==> config.mk <==
export PLATFORM = ihp-sg13g2
export DESIGN_NAME = pckys_button_reader
export DESIGN_NICKNAME = d
export VERILOG_FILES = /design/src/rtl/pckys_button_reader.sv
export SDC_FILE = /design/constraint.sdc
export NUM_CORES = 1
export LEC_CHECK = 0
export BUFFER_PORTS_ARGS = -buffer_cell sg13g2_buf_2
export CELL_PAD_IN_SITES_DETAIL_PLACEMENT = 1
export CELL_PAD_IN_SITES_GLOBAL_PLACEMENT = 1
export CORE_MARGIN = 22
export CORE_UTILIZATION = 40
export DETAILED_ROUTE_END_ITERATION = 10
export PLACE_DENSITY = 0.7
export SETUP_SLACK_MARGIN = 0.02
export SLEW_MARGIN = 0
export SYNTH_ARGS = -nofsm -noshare
export SYNTH_HDL_FRONTEND = slang
export SYNTH_SLANG_ARGS = --single-unit
==> constraint.sdc <==
create_clock -name clk -period 7.9 [get_ports clk]
set_input_delay 0.79 -clock clk [delete_from_list [all_inputs] [get_ports clk]]
set_output_delay 0.79 -clock clk [all_outputs]
set_load 0.01 [all_outputs]
==> src/rtl/pckys_button_reader.sv <==
// Button front end: per-button sync + debounce lanes, press/release pending mask,
// and a small event FIFO drained by the game core over valid/ready.

module pckys_btn_lane #(
  parameter int DEB_CYCLES = 16
) (
  input  logic clk,
  input  logic rst,
  input  logic ena,
  input  logic btn_in,
  output logic stable,
  output logic flip
);

  localparam logic [7:0] CNT_MAX = 8'(DEB_CYCLES - 1);

  logic       sync1_q, sync1_d;
  logic       sync2_q, sync2_d;
  logic       stable_q, stable_d;
  logic [7:0] cnt_q, cnt_d;

  always_comb begin
    sync1_d  = btn_in;
    sync2_d  = sync1_q;
    stable_d = stable_q;
    cnt_d    = cnt_q;
    flip     = 1'b0;
    // Synchroniser keeps running while disabled; only the debounce freezes.
    if (ena) begin
      if (sync2_q == stable_q) begin
        cnt_d = '0;
      end else if (cnt_q == CNT_MAX) begin
        stable_d = sync2_q;
        cnt_d    = '0;
        flip     = 1'b1;
      end else begin
        cnt_d = cnt_q + 8'd1;
      end
    end
  end

  always_ff @(posedge clk or posedge rst) begin
    if (rst) begin
      sync1_q  <= 1'b0;
      sync2_q  <= 1'b0;
      stable_q <= 1'b0;
      cnt_q    <= '0;
    end else begin
      sync1_q  <= sync1_d;
      sync2_q  <= sync2_d;
      stable_q <= stable_d;
      cnt_q    <= cnt_d;
    end
  end

  assign stable = stable_q;

endmodule

module pckys_button_reader #(
  parameter int N_BTN      = 8,
  parameter int DEB_CYCLES = 16,
  parameter int FIFO_DEPTH = 4
) (
  input  logic             clk,
  input  logic             rst,
  input  logic             ena,
  input  logic [N_BTN-1:0] btn_in,
  output logic [N_BTN-1:0] btn_state,
  output logic             evt_valid,
  output logic [3:0]       evt_code,
  input  logic             evt_ready,
  output logic             overflow,
  input  logic             clr_ovf
);

  localparam int IW = $clog2(N_BTN);
  localparam int PW = $clog2(FIFO_DEPTH);
  localparam int CW = PW + 1;

  logic [N_BTN-1:0] stable, flip;

  for (genvar g = 0; g < N_BTN; g++) begin : g_lane
    pckys_btn_lane #(.DEB_CYCLES(DEB_CYCLES)) u_lane (
      .clk    (clk),
      .rst    (rst),
      .ena    (ena),
      .btn_in (btn_in[g]),
      .stable (stable[g]),
      .flip   (flip[g])
    );
  end

  logic [N_BTN-1:0]                  pending_q, pending_d;
  logic [FIFO_DEPTH-1:0][IW:0]       mem_q, mem_d;
  logic [PW-1:0]                     wr_ptr_q, wr_ptr_d;
  logic [PW-1:0]                     rd_ptr_q, rd_ptr_d;
  logic [CW-1:0]                     count_q, count_d;
  logic                              evt_valid_q, evt_valid_d;
  logic [3:0]                        evt_code_q, evt_code_d;
  logic                              overflow_q, overflow_d;
  logic [IW-1:0]                     push_idx;
  logic                              push, pop, collide;

  // Lowest-index pending button has priority.
  always_comb begin
    push_idx = '0;
    for (int i = N_BTN - 1; i >= 0; i--) begin
      if (pending_q[i]) push_idx = IW'(i);
    end
  end

  // Fullness is judged at cycle start, so a same-cycle pop does not free a slot.
  assign push = ena && (|pending_q) && (count_q < CW'(FIFO_DEPTH));
  assign pop  = evt_valid_q && evt_ready;

  always_comb begin
    pending_d = pending_q;
    collide   = 1'b0;
    if (push) pending_d[push_idx] = 1'b0;
    // A flip on a bit pushed this cycle re-arms it; otherwise a second
    // flip cancels the first and the pair is lost.
    for (int i = 0; i < N_BTN; i++) begin
      if (flip[i]) begin
        if (pending_d[i]) begin
          pending_d[i] = 1'b0;
          collide      = 1'b1;
        end else begin
          pending_d[i] = 1'b1;
        end
      end
    end
  end

  always_comb begin
    if (collide)      overflow_d = 1'b1;
    else if (clr_ovf) overflow_d = 1'b0;
    else              overflow_d = overflow_q;
  end

  always_comb begin
    mem_d    = mem_q;
    wr_ptr_d = wr_ptr_q;
    rd_ptr_d = rd_ptr_q;
    if (push) begin
      mem_d[wr_ptr_q] = {stable[push_idx], push_idx};
      wr_ptr_d        = wr_ptr_q + 1'b1;
    end
    if (pop) rd_ptr_d = rd_ptr_q + 1'b1;
    count_d     = count_q + CW'(push) - CW'(pop);
    evt_valid_d = (count_d != '0);
    evt_code_d  = evt_valid_d ? 4'(mem_d[rd_ptr_d]) : 4'h0;
  end

  always_ff @(posedge clk or posedge rst) begin
    if (rst) begin
      pending_q   <= '0;
      mem_q       <= '0;
      wr_ptr_q    <= '0;
      rd_ptr_q    <= '0;
      count_q     <= '0;
      evt_valid_q <= 1'b0;
      evt_code_q  <= 4'h0;
      overflow_q  <= 1'b0;
    end else begin
      pending_q   <= pending_d;
      mem_q       <= mem_d;
      wr_ptr_q    <= wr_ptr_d;
      rd_ptr_q    <= rd_ptr_d;
      count_q     <= count_d;
      evt_valid_q <= evt_valid_d;
      evt_code_q  <= evt_code_d;
      overflow_q  <= overflow_d;
    end
  end

  assign btn_state = stable;
  assign evt_valid = evt_valid_q;
  assign evt_code  = evt_code_q;
  assign overflow  = overflow_q;

endmodule

# Yosys cells after proc, flatten, opt, wreduce, memory -nomap -nowiden
# Index checks and enable logic that the tools add are counted.
[totals]
register_bits = 125
output_inout_bits = 14
elab_cells = 198
[classes]
addsub = 12
order_cmp = 6
n_eq_ne = 16
mux = 95
n_bitwise = 10
reduce_logical = 16
[op_table]
columns = ["operator", "n"]
rows = [
  ["2-to-1 mux 8 bit", 17],
  ["adder 8 x 1 -> 8 bit (second input constant)", 8],
  ["equality test 8 x 4 -> 1 bit (second input constant)", 8],
  ["2-to-1 mux 1 bit", 60],
  ["2-to-1 mux 3 bit", 8],
  ["AND reduction 3 bit", 8],
  ["bitwise mux 16 bit", 1],
  ["2-to-1 mux 16 bit", 1],
  ["2-to-1 mux 4 bit", 3],
  ["bitwise AND 8 bit", 1],
  ["binary-select mux 4 bit (select 2 bit)", 1],
  ["demux 4 bit (select 2 bit)", 1],
  ["equality test 1 bit", 8],
  ["NOT 1 bit", 8],
  ["NOT 8 bit", 1],
  ["OR reduction 8 bit", 1],
  ["less-than comparator 2 x 3 -> 1 bit (second input constant)", 2],
  ["logical AND 1 bit", 5],
  ["adder 2 x 1 -> 2 bit (second input constant)", 2],
  ["less-than comparator 3 x 4 -> 1 bit (second input constant)", 1],
  ["adder 3 x 1 -> 3 bit", 1],
  ["binary-select mux 1 bit (select 3 bit)", 1],
  ["demux 1 bit (select 3 bit)", 1],
  [">= comparator 3 x 1 -> 1 bit (second input constant)", 1],
  ["other kinds (6)", 6],
]

# Longest topological paths before layout
# Gate-level depths: netlist of run 1.
[logic_depth]
ltp_word = 32
depth_mapped = 11

# By module
# From an unflattened synthesis of run 1, not the netlist that was laid out.
[hier_totals]
cells_unflattened = 643
hier_area_um2 = 11200.3
[by_module_without_submodules]
columns = ["module", "n_inst", "cells_each", "area_per_inst_um2", "seq_area_each_um2"]
rows = [
  ["pckys_btn_lane", 8, 55, 952.6, 538.9],
  ["pckys_button_reader", 1, 203, 3579.8, 1812.6],
]

# Least setup slack after synthesis of run 1
# OpenSTA, ideal clock, no wires.
[synth_path]
kind = "input to register"
from = "input ena"
to = "register evt_code_q[0], in the netlist evt_code[0]"
setup_time_ns = 0.122
arrival_ns = 1.745
slack_ns = 6.032
path_stages = 9
path_buffers = 2
path_cell_list = "buf_2 > nor2b_1 > o21ai_1 > buf_4 > nor2_2 > mux2_1 > o21ai_1 > nand4_1 > a21oi_2"
[synth_between]
elab_chain_len = 6
word_cells_on_any_way = 9
classes_between = "2 x add/sub; 4 x mux; 3 x reduce/logical"
[synth_lines]
columns = ["item", "line", "rtl"]
rows = [
  ["from (decl)", "67", "input logic ena,"],
  ["logical AND 1 bit * (2 in a row)", "114", "assign push = ena && (|pending_q) && (count_q < CW'(FIFO_DEPTH));"],
  ["adder 3 x 1 -> 3 bit / 2-to-1 mux 16 bit (equally long branches)", "150, 145", ""],
  ["subtractor 3 x 1 -> 3 bit / binary-select mux 4 bit (select 2 bit) (equally long branches)", "150, 152", ""],
  ["nonzero test 3 bit / 2-to-1 mux 4 bit (equally long branches)", "151, 152", ""],
  ["2-to-1 mux 4 bit *", "152", "evt_code_d = evt_valid_d ? 4'(mem_d[rd_ptr_d]) : 4'h0;"],
  ["named net evt_code_d[0]", "100", "logic [3:0] evt_code_q, evt_code_d;"],
  ["to (signal assigned)", "172", "evt_code_q <= evt_code_d;"],
  ["to (decl)", "100", ""],
]
# Mark *: on every way through the listed nets, which the timed path passes. The rest lies on a longest branch. The select of a mux whose other input is x is not followed.
# A chain may end at the register's enable or synchronous reset.

# Final worst setup path of run 1
[layout_path]
from = "input ena"
to = "register overflow_q, in the netlist overflow"
[layout_between]
elab_chain_len = 20
word_cells_on_any_way = 29
classes_between = "26 x mux; 3 x reduce/logical"
[layout_lines]
columns = ["item", "line", "rtl"]
rows = [
  ["logical AND 1 bit (2 in a row)", "114", ""],
  ["2-to-1 mux 8 bit", "120", "if (push) pending_d[push_idx] = 1'b0;"],
  ["2-to-1 mux 1 bit", "125", "if (pending_d[i]) begin"],
  ["2-to-1 mux 1 bit", "124", "if (flip[i]) begin"],
  ["2-to-1 mux 1 bit", "125", ""],
  ["2-to-1 mux 1 bit", "124", ""],
  ["2-to-1 mux 1 bit", "125", ""],
  ["2-to-1 mux 1 bit", "124", ""],
  ["[3 not listed]", "n/a", ""],
  ["2-to-1 mux 1 bit", "124", ""],
  ["2-to-1 mux 1 bit", "125", ""],
  ["2-to-1 mux 1 bit", "124", ""],
  ["2-to-1 mux 1 bit", "125", ""],
  ["2-to-1 mux 1 bit", "124", ""],
  ["2-to-1 mux 1 bit", "125", ""],
  ["2-to-1 mux 1 bit *", "124", ""],
  ["2-to-1 mux 1 bit / nonzero test 2 bit (equally long branches)", "n/a", ""],
  ["to (signal assigned)", "173", "overflow_q <= overflow_d;"],
  ["to (decl)", "101", "logic overflow_q, overflow_d;"],
]
# Every way passes the cells marked *; elsewhere a longest branch is shown, timed or not.

==> flow_summary.toml, run 1 <==
[sta]
hold_violations = 0
rsz0062_at_grt = "no"
finClkSkew_ns = 0.00532
slew_violations = 0
setup_tns_ns = 0
holdWs_ns = 0.191
slew_headroom_pct = 79.5
tightest_slew_ns = 0.513
setup_viol_count_final = 0
max_freq_mhz = 498
fin_crit_sh_pct = 25.4
drv_fanout = 1
period_minus_slack_ns = 2.01

[layout]
drive_gt1_share_pct = 11.1
final_common_cell = "dfrbpq_1"
syn2layout_area_growth_pct = 14.5
nFillCells = 1855
layout.nets = 763
layout_common_cells = "dfrbpq_1 (125), o21ai_1 (92), nand2_1 (77)"
diodes = 0

[critical_path]
crit_fanout = 8
worstReg2RegEnd = "evt_code[3]"
crit_arrival_ns = 2.26
rr_startpoint = "pending_q[2]"
crit_path_end_kind = "flip-flop"
worstSetupPathType = "in -> reg"
reg2reg_depth = 8
start_kind = "input port"
rrSetupSlack_ns = 5.99
crit_required_ns = 8.15

[floorplanning]
core_area_mm2 = 0.0281
num_rows = 44
die_w_um = 213
die_y_um = 213
io_pins = 27
taps = 0
start_util_pct = 40.7
die_area_mm2 = 0.0455

[logic_synthesis]
synth.avg_cell_area_um2 = 17.0
synthDistinctLibCells = 34
synth_nets = 685
yosysSeqAreaShare_pct = 53.5
ys_seq_elements = 125
synth_ff_type = "dfrbpq_1"
ys.warnings.count = 1
netlist_area_mm2 = 0.0115
synthCells = 672

[clock_network]
cts_sinks = 125
worstSkewPairLatency_ns = 0.37
cts_root_buf = "buf_8"
clk_path_buf_depth = 3
post_cts_resized = 0
ctsHoldBuffers = 0
cts.clk_slew.worst_paths_ns = 0.02
postCtsSetupBuffers = 0
numCtsBuffers = 49
cts_tree = "done"
h-tree-depth = 5

[detailed_routing]
wl_per_cell_um = 27.8
drc_errors = 0
wl_metal2_um = 12000
wl_metal3_um = 8350
viasPerCell = 6.68
drtIter0Drc = 232
drtAntennaViolNets = 0
num_vias = 5020
first_pass_iters = 4
route.metal4.wl_um = 472
routed_wl_um = 20900
highest_layer = "Metal4"

[run_status]
outcome = "finished, violations left"
violations = "max-fanout violations"

[global_route]
track_usage_pct = 6.26
grt_overflow = 0
grt_max_degree = 17
antenna_found_initial = 0
grt_pass1_vias = 5193
grt_pass1_wl_um = 33400

[worst_hold_path]
holdPathStages = 0
holdPathEnd = "g_lane[5].u_lane.sync2_q"
min_from = "g_lane[5].u_lane.sync1_q"
min_path_type = "reg -> reg"

[job]
maxCapViolations = 0

[placed_design]
place.gp.congestion = 0.480
portBuffers = 26
hpwl_um = 15000

[pwr]
ir_drop_uv = 1700
leakage_uw = 0.955
powerDensity_mw_per_mm2 = 157
-- layer usage --
metal | track usage [%] | vias to the layer above
Metal3 | 8.85 | 79
Metal2 | 17.0 | 2369
Metal1 | - | 2572
Metal5 | 0 | -
Metal4 | 0.217 | 0
-- layout make-up --
class | instances | area (µm²) | area share [%]
clock buffer | 49 | 1500 | 11.5
clock inverter | 3 | 16.3 | 0.125
sequential | 125 | 6120 | 46.7
multi-input combinational | 487 | 4820 | 36.8
inverter | 20 | 109 | 0.831
timing repair buffer | 67 | 533 | 4.07
-- stage by stage --
step	power [µW]	cell area [µm²]	setup slack, ns	instances	util [%]
global placement	1220	11600	5.60	699	41.2
finish	2060	13100	5.89	751	46.6
detailed placement	1230	11600	5.53	699	41.2
floorplan	1170	11500	4.76	672	-
CTS	2070	13100	5.88	751	46.6
global route	2140	13100	5.77	751	46.6
-- cell usage after synthesis (16+ instances only) --
library cell	instances	area, µm²
a21oi_1	45	408
xor2_1	16	232
mux2_1	27	490
and2_1	24	218
nor3_1	30	272
nand3_1	21	191
nand2_1	77	559
inv_1	20	109
nor2_1	52	377
o21ai_1	92	835
dfrbpq_1	125	6120
buf_1	26	189
-- worst max-delay path by stage --
stage          cells after the start         end  slack (ns)  from
2_1_floorplan                      1  count_q[0]        4.76   rst
3_3_place_gp                      11    overflow        5.60   ena
3_5_place_dp                      11    overflow        5.53   ena
4_1_cts                           11    overflow        5.88   ena
5_1_grt                           11    overflow        5.77   ena
6_report                          11    overflow        5.89   ena
-- cells by family (layout without fill, tap and decap cells) --
kind of cell              after synthesis  in the layout  synth area share, %
and+or+nand+nor                       274            274                 21.0
AOI/OAI and AO/OA                     159            159                 13.2
DFF                                   125            125                 53.5
buffers and inverters                  60            139                 4.42
muxes                                  28             28                 4.61
xor gates and xnor gates               26             26                 3.30
-- where the power goes --
group | internal, µW | switching [µW]
combinational | 89.7 | 122
clock | 600 | 237
sequential | 969 | 45.2
-- critical path: stages --
cell	delay, ns
buf_2	0.06
buf_1	0.18
inv_1	0.19
buf_1	0.19
buf_1	0.16
nor3_1	0.13
and2_1	0.12
nand2_1	0.12
or2_1	0.15
o21ai_1	0.05
or4_1	0.12
-- flip-flops by register name, summed over array words and instances (netlist names) --
name	cells
g_lane.u_lane.cnt_q	64
mem_q	16
g_lane.u_lane.stable	8
g_lane.u_lane.sync1_q	8
g_lane.u_lane.sync2_q	8
pending_q	8
evt_code	4
count_q	3
rd_ptr_q	2
wr_ptr_q	2
evt_valid	1
overflow	1
(Power assumes the default switching activity.)
==> inputs of run 2 (changes only) <==
--- a/config.mk
+++ b/config.mk
@@ -5,13 +5,14 @@
 export SDC_FILE = /design/constraint.sdc
 export NUM_CORES = 1
 export LEC_CHECK = 0
+export ABC_AREA = 1
 export BUFFER_PORTS_ARGS = -buffer_cell sg13g2_buf_2
 export CELL_PAD_IN_SITES_DETAIL_PLACEMENT = 1
 export CELL_PAD_IN_SITES_GLOBAL_PLACEMENT = 1
 export CORE_MARGIN = 22
 export CORE_UTILIZATION = 40
 export DETAILED_ROUTE_END_ITERATION = 10
-export PLACE_DENSITY = 0.7
+export PLACE_DENSITY = 0.71
 export SETUP_SLACK_MARGIN = 0.02
 export SLEW_MARGIN = 0
 export SYNTH_ARGS = -nofsm -noshare
==> constraint.sdc (replaced) <==
create_clock -name clk -period 1.85 [get_ports clk]
set_input_delay 0.185 -clock clk [delete_from_list [all_inputs] [get_ports clk]]
set_output_delay 0.185 -clock clk [all_outputs]
set_load 0.01 [all_outputs]
==> flow_summary.toml, run 2 <==
[run_status]
outcome = "finished, violations left"
violations = "max-fanout violations"

[global_route]
grt_pass1_wl_um = 32300
grt_overflow = 0
grt_pass1_vias = 5096
antenna_found_initial = 0
track_usage_pct = 6.20
grt_max_degree = 17

[sta]
finClkSkew_ns = 0.0165
hold_violations = 0
drv_fanout = 1
fin_crit_sh_pct = 84.1
setup_viol_count_final = 0
slew_violations = 0
finalWorstSetupSlack_ns = 0.295
tightest_slew_ns = 0.272
rsz0062_at_grt = "no"
slew_headroom_pct = 89.2
setup_tns_ns = 0
period_minus_slack_ns = 1.56
max_freq_mhz = 643

[logic_synthesis]
synthTopCellsByArea = "dfrbpq_1 (56%), inv_1 (6.0%), nand2_1 (4.6%), o21ai_1 (4.4%), nor2_1 (4.3%)"
yosysTopAreaCellShare_pct = 56.2
synthMuxAreaShare_pct = 2.53
ys_seq_elements = 125
synth.avg_cell_area_um2 = 16.1
synth_top_cell_by_area = "dfrbpq_1"
synthTopCellsByCount = "dfrbpq_1 (125), inv_1 (120), nand2_1 (69), nor2_1 (65), o21ai_1 (53)"
yosysSeqAreaShare_pct = 56.2
synthCells = 677
synth_comb_area_leader = "simple AND/OR/NAND/NOR gates"
synthDistinctLibCells = 30
netlist_area_mm2 = 0.0109
synth_ff_type = "dfrbpq_1"
yosysMostFrequentCell = "dfrbpq_1"
synth_nets = 690
synth_xor_area_share_pct = 4.53
synth_compound_area_share_pct = 8.91
synth-simple-area-share_pct = 20.1
ys.warnings.count = 1

[clock_network]
cts_root_buf = "buf_8"
worstSkewPairLatency_ns = 0.37
clk_path_buf_depth = 3
numCtsBuffers = 49
cts.clk_slew.worst_paths_ns = 0.02
h-tree-depth = 5
cts_tree = "done"
cts_sinks = 125
postCtsSetupBuffers = 0

[floorplanning]
taps = 0
num_rows = 43
core_area_mm2 = 0.0268
die_w_um = 209
die_y_um = 209
start_util_pct = 40.7
io_pins = 27
die_area_mm2 = 0.0437

[detailed_routing]
viasPerCell = 5.92
first_pass_iters = 4
wl_per_cell_um = 25.3
routed_wl_um = 19800
drc_errors = 0
route.metal4.wl_um = 72
drtIter0Drc = 122
drtAntennaViolNets = 0
wl_metal3_um = 7990
num_vias = 4630
wl_metal2_um = 11700

[job]
maxCapViolations = 0

[critical_path]
path_cells = "inv_4 > nand2_1 > nand2_1 > nand2_1 > nand2_1 > nand2_1 > nand2_2 > nand2_2 > inv_4 > nor2_1 > nor2_1 > nor2_1 > nand2_2 > nand2_1 > nand3_1 > nand3_1 > a21oi_1"
slowest_delay_ns = 0.20
rrSetupSlack_ns = 0.29
path_common_cell = "nand2_1"
crit_fanout = 6
start_kind = "flip-flop"
crit_path_end_kind = "flip-flop"
crit_slowest_cell = "dfrbpq_1"
crit_arrival_ns = 1.79
worstSetupPathType = "reg -> reg"
crit_required_ns = 2.08

[layout]
drive_gt1_share_pct = 13.6
syn2layout_area_growth_pct = 18.6
nFillCells = 1781
layout_common_cells = "dfrbpq_1 (125), inv_1 (122), nand2_1 (69)"
largest_reg_flops = 64
layout.nets = 794
diodes = 0
final_common_cell = "dfrbpq_1"
max_flop_register = "g_lane.u_lane.cnt_q"
top_regs = "g_lane.u_lane.cnt_q (64), mem_q (16)"
final_area_mm2 = 0.0129

[placed_design]
dpl_worst_slack_ns = 0.296
portBuffers = 26
place.gp.congestion = 0.498
place_area_mm2 = 0.0113
hpwl_um = 14800

[pwr]
powerDensity_mw_per_mm2 = 776
ir_drop_uv = 21200
leakage_uw = 0.878

[worst_hold_path]
min_path_type = "in -> reg"
run 2: cell types whose count changed after synthesis, moves of 13 or more:
cell / change
and2_1: -21
inv_1: +100
mux2_1: -14
nand3_1: +15
nor2_1: +13
o21ai_1: -39
xnor2_1: +15
run 2: layout make-up:
cell class	instances	area, µm²	area share, %
timing repair buffer	70	628	4.86
clock buffer	49	1500	11.6
sequential	125	6120	47.4
multi-input combinational	408	3930	30.4
inverter	127	720	5.58
clock inverter	3	16.3	0.126
run 2: per-layer routing:
metal	track usage, %	up-vias	share of wire, %
Metal5	0	-	0
Metal3	9.06	20	40
Metal2	16.6	2122	59
Metal1	-	2488	-
Metal4	0	0	0.36
run 2: kinds of logic (layout without fill, tap and decap cells):
logic type / after synthesis / in the layout
compound gates: 104 / 104
xor+xnor: 34 / 34
buf+inv: 144 / 249
flops: 125 / 125
mux: 15 / 15
simple gates: 255 / 255
run 2: stage by stage:
step	hold WS [ns]	utilization (%)	std cells	power, µW
3_5_place_dp	0.185	42.1	722	6460
4_1_cts	0.118	48.3	782	10100
6_report	0.125	48.3	782	10000
3_3_place_gp	0.185	42.1	722	6360
2_1_floorplan	0.184	-	677	5950
5_1_grt	0.107	48.3	782	10500
run 2: worst paths after layout:
kind                                          start                         to  cells after the start
max                                    pending_q[6]                evt_code[3]                     17
min                                         clr_ovf                   overflow                      4
max reg2reg                            pending_q[6]                evt_code[3]                     17
min reg2reg                g_lane[0].u_lane.sync1_q   g_lane[0].u_lane.sync2_q                      0
max in group asynchronous                       rst  g_lane[2].u_lane.cnt_q[2]                      4
min in group asynchronous                       rst               pending_q[6]                      3
run 2: where the power goes:
group	total, µW	internal [µW]	switching, µW
registers	4630	4460	169
clock network	3590	2560	1020
logic	1810	686	1120
run 2: timing repair:
action / in CTS / in global routing
resized for setup: 0 / 0
endpoints found under the hold margin: 8 / 0
hold buffers: 8 / 0
run 2: worst max-delay path, delay by kind of cell, from the launching register on:
| family | cells | cell delay, ns |
|---|---|---|
| flops | 1 | 0.20 |
| compound gates | 1 | 0.12 |
| simple gates | 14 | 0.99 |
| buf+inv | 2 | 0.11 |
==> inputs of run 3 (changes only) <==
--- a/config.mk
+++ b/config.mk
@@ -12,7 +12,7 @@
 export CORE_MARGIN = 22
 export CORE_UTILIZATION = 40
 export DETAILED_ROUTE_END_ITERATION = 10
-export PLACE_DENSITY = 0.71
+export PLACE_DENSITY = 0.73
 export SETUP_SLACK_MARGIN = 0.02
 export SLEW_MARGIN = 0
 export SYNTH_ARGS = -nofsm -noshare
==> constraint.sdc (replaced) <==
create_clock -name clk -period 1.3 [get_ports clk]
set_input_delay 0.13 -clock clk [delete_from_list [all_inputs] [get_ports clk]]
set_output_delay 0.13 -clock clk [all_outputs]
set_load 0.01 [all_outputs]
==> flow_summary.toml, run 3 (synthesis gave the netlist of run 2 again) <==
[sta]
max_freq_mhz = 696
rsz0062_at_grt = "yes"
hold_violations = 0
tightest_slew_ns = 0.272
period_minus_slack_ns = 1.44
slew_headroom_pct = 89.2
drv_fanout = 1
fin_crit_sh_pct = 110
finalWorstSetupSlack_ns = -0.136
setup_tns_ns = -0.767
finClkSkew_ns = 0.0105
setup_viol_count_final = 7
slew_violations = 0

[run_status]
violations = "max-fanout violations, negative setup slack"
outcome = "finished, violations left"

[layout]
top_regs = "g_lane.u_lane.cnt_q (64), mem_q (16)"
nFillCells = 1766
final_area_mm2 = 0.0139
layout.cells.non_filler = 869
layout.nets = 881
final_common_cell = "dfrbpq_1"
layout_common_cells = "dfrbpq_1 (121), inv_1 (119), buf_1 (105)"
drive_gt1_share_pct = 20.0
regArea_mm2 = 0.00613
final_util_pct = 51.9
multi_input_area_mm2 = 0.00413
max_flop_register = "g_lane.u_lane.cnt_q"
syn2layout_area_growth_pct = 27.4
diodes = 0
largest_reg_flops = 64

[floorplanning]
core_area_mm2 = 0.0268
taps = 0
die_w_um = 209
die_y_um = 209
die_area_mm2 = 0.0437
io_pins = 27
num_rows = 43
start_util_pct = 40.7

[pwr]
power_uw = 15100
leakage_uw = 0.818
powerDensity_mw_per_mm2 = 1090
ir_drop_uv = 13300

[placed_design]
placed_cells = 780
hpwl_um = 15200
portBuffers = 26
place_area_mm2 = 0.0117
place.gp.congestion = 0.497

[clock_network]
cts.clk_slew.worst_paths_ns = 0.02
numCtsBuffers = 49
worstSkewPairLatency_ns = 0.37
cts_sinks = 125
cts_tree = "done"
h-tree-depth = 5
cts_root_buf = "buf_8"
clk_path_buf_depth = 3

[global_route]
grt_pass1_wl_um = 33800
grt_max_degree = 17
grt_pass1_vias = 5366
track_usage_pct = 6.53
antenna_found_initial = 0
grt_overflow = 0

[detailed_routing]
viasPerCell = 5.76
drtIter0Drc = 237
num_vias = 5007
first_pass_iters = 4
drtAntennaViolNets = 0
drc_errors = 0
routed_wl_um = 21500
wl_per_cell_um = 24.7

[critical_path]
crit_buf_inv = 3
reg2reg_depth = 13
crit_slowest_cell = "dfrbpq_2"
crit_arrival_ns = 1.69
worstSetupPathType = "reg -> reg"
slowest_delay_ns = 0.18
crit_fanout = 5
path_cells = "nor2_2 > inv_2 > nor3_2 > and2_1 > nor2_2 > buf_1 > xnor2_1 > nor2b_2 > a21oi_2 > xor2_1 > nor3_2 > buf_8 > nor2_1"
rrSetupSlack_ns = -0.14
worstReg2RegEnd = "evt_code[2]"
crit_path_end_kind = "flip-flop"
path_delay_family = "simple AND/OR/NAND/NOR gates"
start_kind = "flip-flop"
rr_startpoint = "pending_q[5]"
crit_required_ns = 1.56

[worst_hold_path]
min_path_type = "in -> reg"
min_from = "ena"
holdPathStages = 3
holdPathEnd = "g_lane[5].u_lane.cnt_q[4]"

[job]
maxCapViolations = 0
## run 3: changes by cell type in the layout (fill, tap and decap cells not counted), sizes merged
cell  before  now
buf      111  198
## run 3: stage by stage
stage	worst slack, ns	hold WS, ns
4_1_cts	-0.138	0.0699
6_report	-0.136	0.0928
3_5_place_dp	-0.154	0.185
3_3_place_gp	-0.0299	0.184
2_1_floorplan	0.0391	0.162
5_1_grt	-0.259	0.0873
## run 3: worst max path at each step
stage / startpoint / endpoint / cells past startpoint
2_1_floorplan: pending_q[1] / evt_code[1] / 11
3_3_place_gp: pending_q[5] / evt_code[1] / 12
3_5_place_dp: pending_q[5] / evt_code[1] / 12
4_1_cts: pending_q[5] / evt_code[1] / 12
5_1_grt: pending_q[5] / evt_code[3] / 13
6_report: pending_q[5] / evt_code[2] / 13
## run 3: final cells by class
class,count,area share (%)
clock inverter,3,0.118
timing repair buffer,157,9.87
clock buffer,49,10.8
sequential,125,44.2
multi-input combinational,408,29.7
inverter,127,5.26
## run 3: where the power goes
group | internal, µW | switching [µW] | total (µW)
clock network | 3650 | 1460 | 5110
registers | 6360 | 247 | 6610
logic | 1470 | 1960 | 3430
total | 11500 | 3670 | 15100
## run 3: worst register-to-register path: cells and delay by family (launching register included)
family	cells	stage delay, ns
XOR/XNOR	2	0.25
AND/OR/NAND/NOR	7	0.59
flip-flops	1	0.18
buffers and inverters	3	0.23
AO/OA/AOI/OAI	1	0.07
## run 3: repair_timing
| item | CTS | global route |
|---|---|---|
| hold buffers | 8 | 0 |
| endpoints found under the setup margin | 8 | 40 |
| pin swaps | 14 | 22 |
| setup buffers | 18 | 18 |
| resized for setup | 18 | 42 |
| hold endpoints to repair | 8 | 0 |
## run 3: metal layers
metal	up-vias	routed length, µm	part of all wire, %	track usage [%]
Metal5	-	0	0	0
Metal1	2643	-	-	-
Metal3	56	8570	40	9.74
Metal4	0	394	1.8	0.0898
Metal2	2308	12500	58	17.1
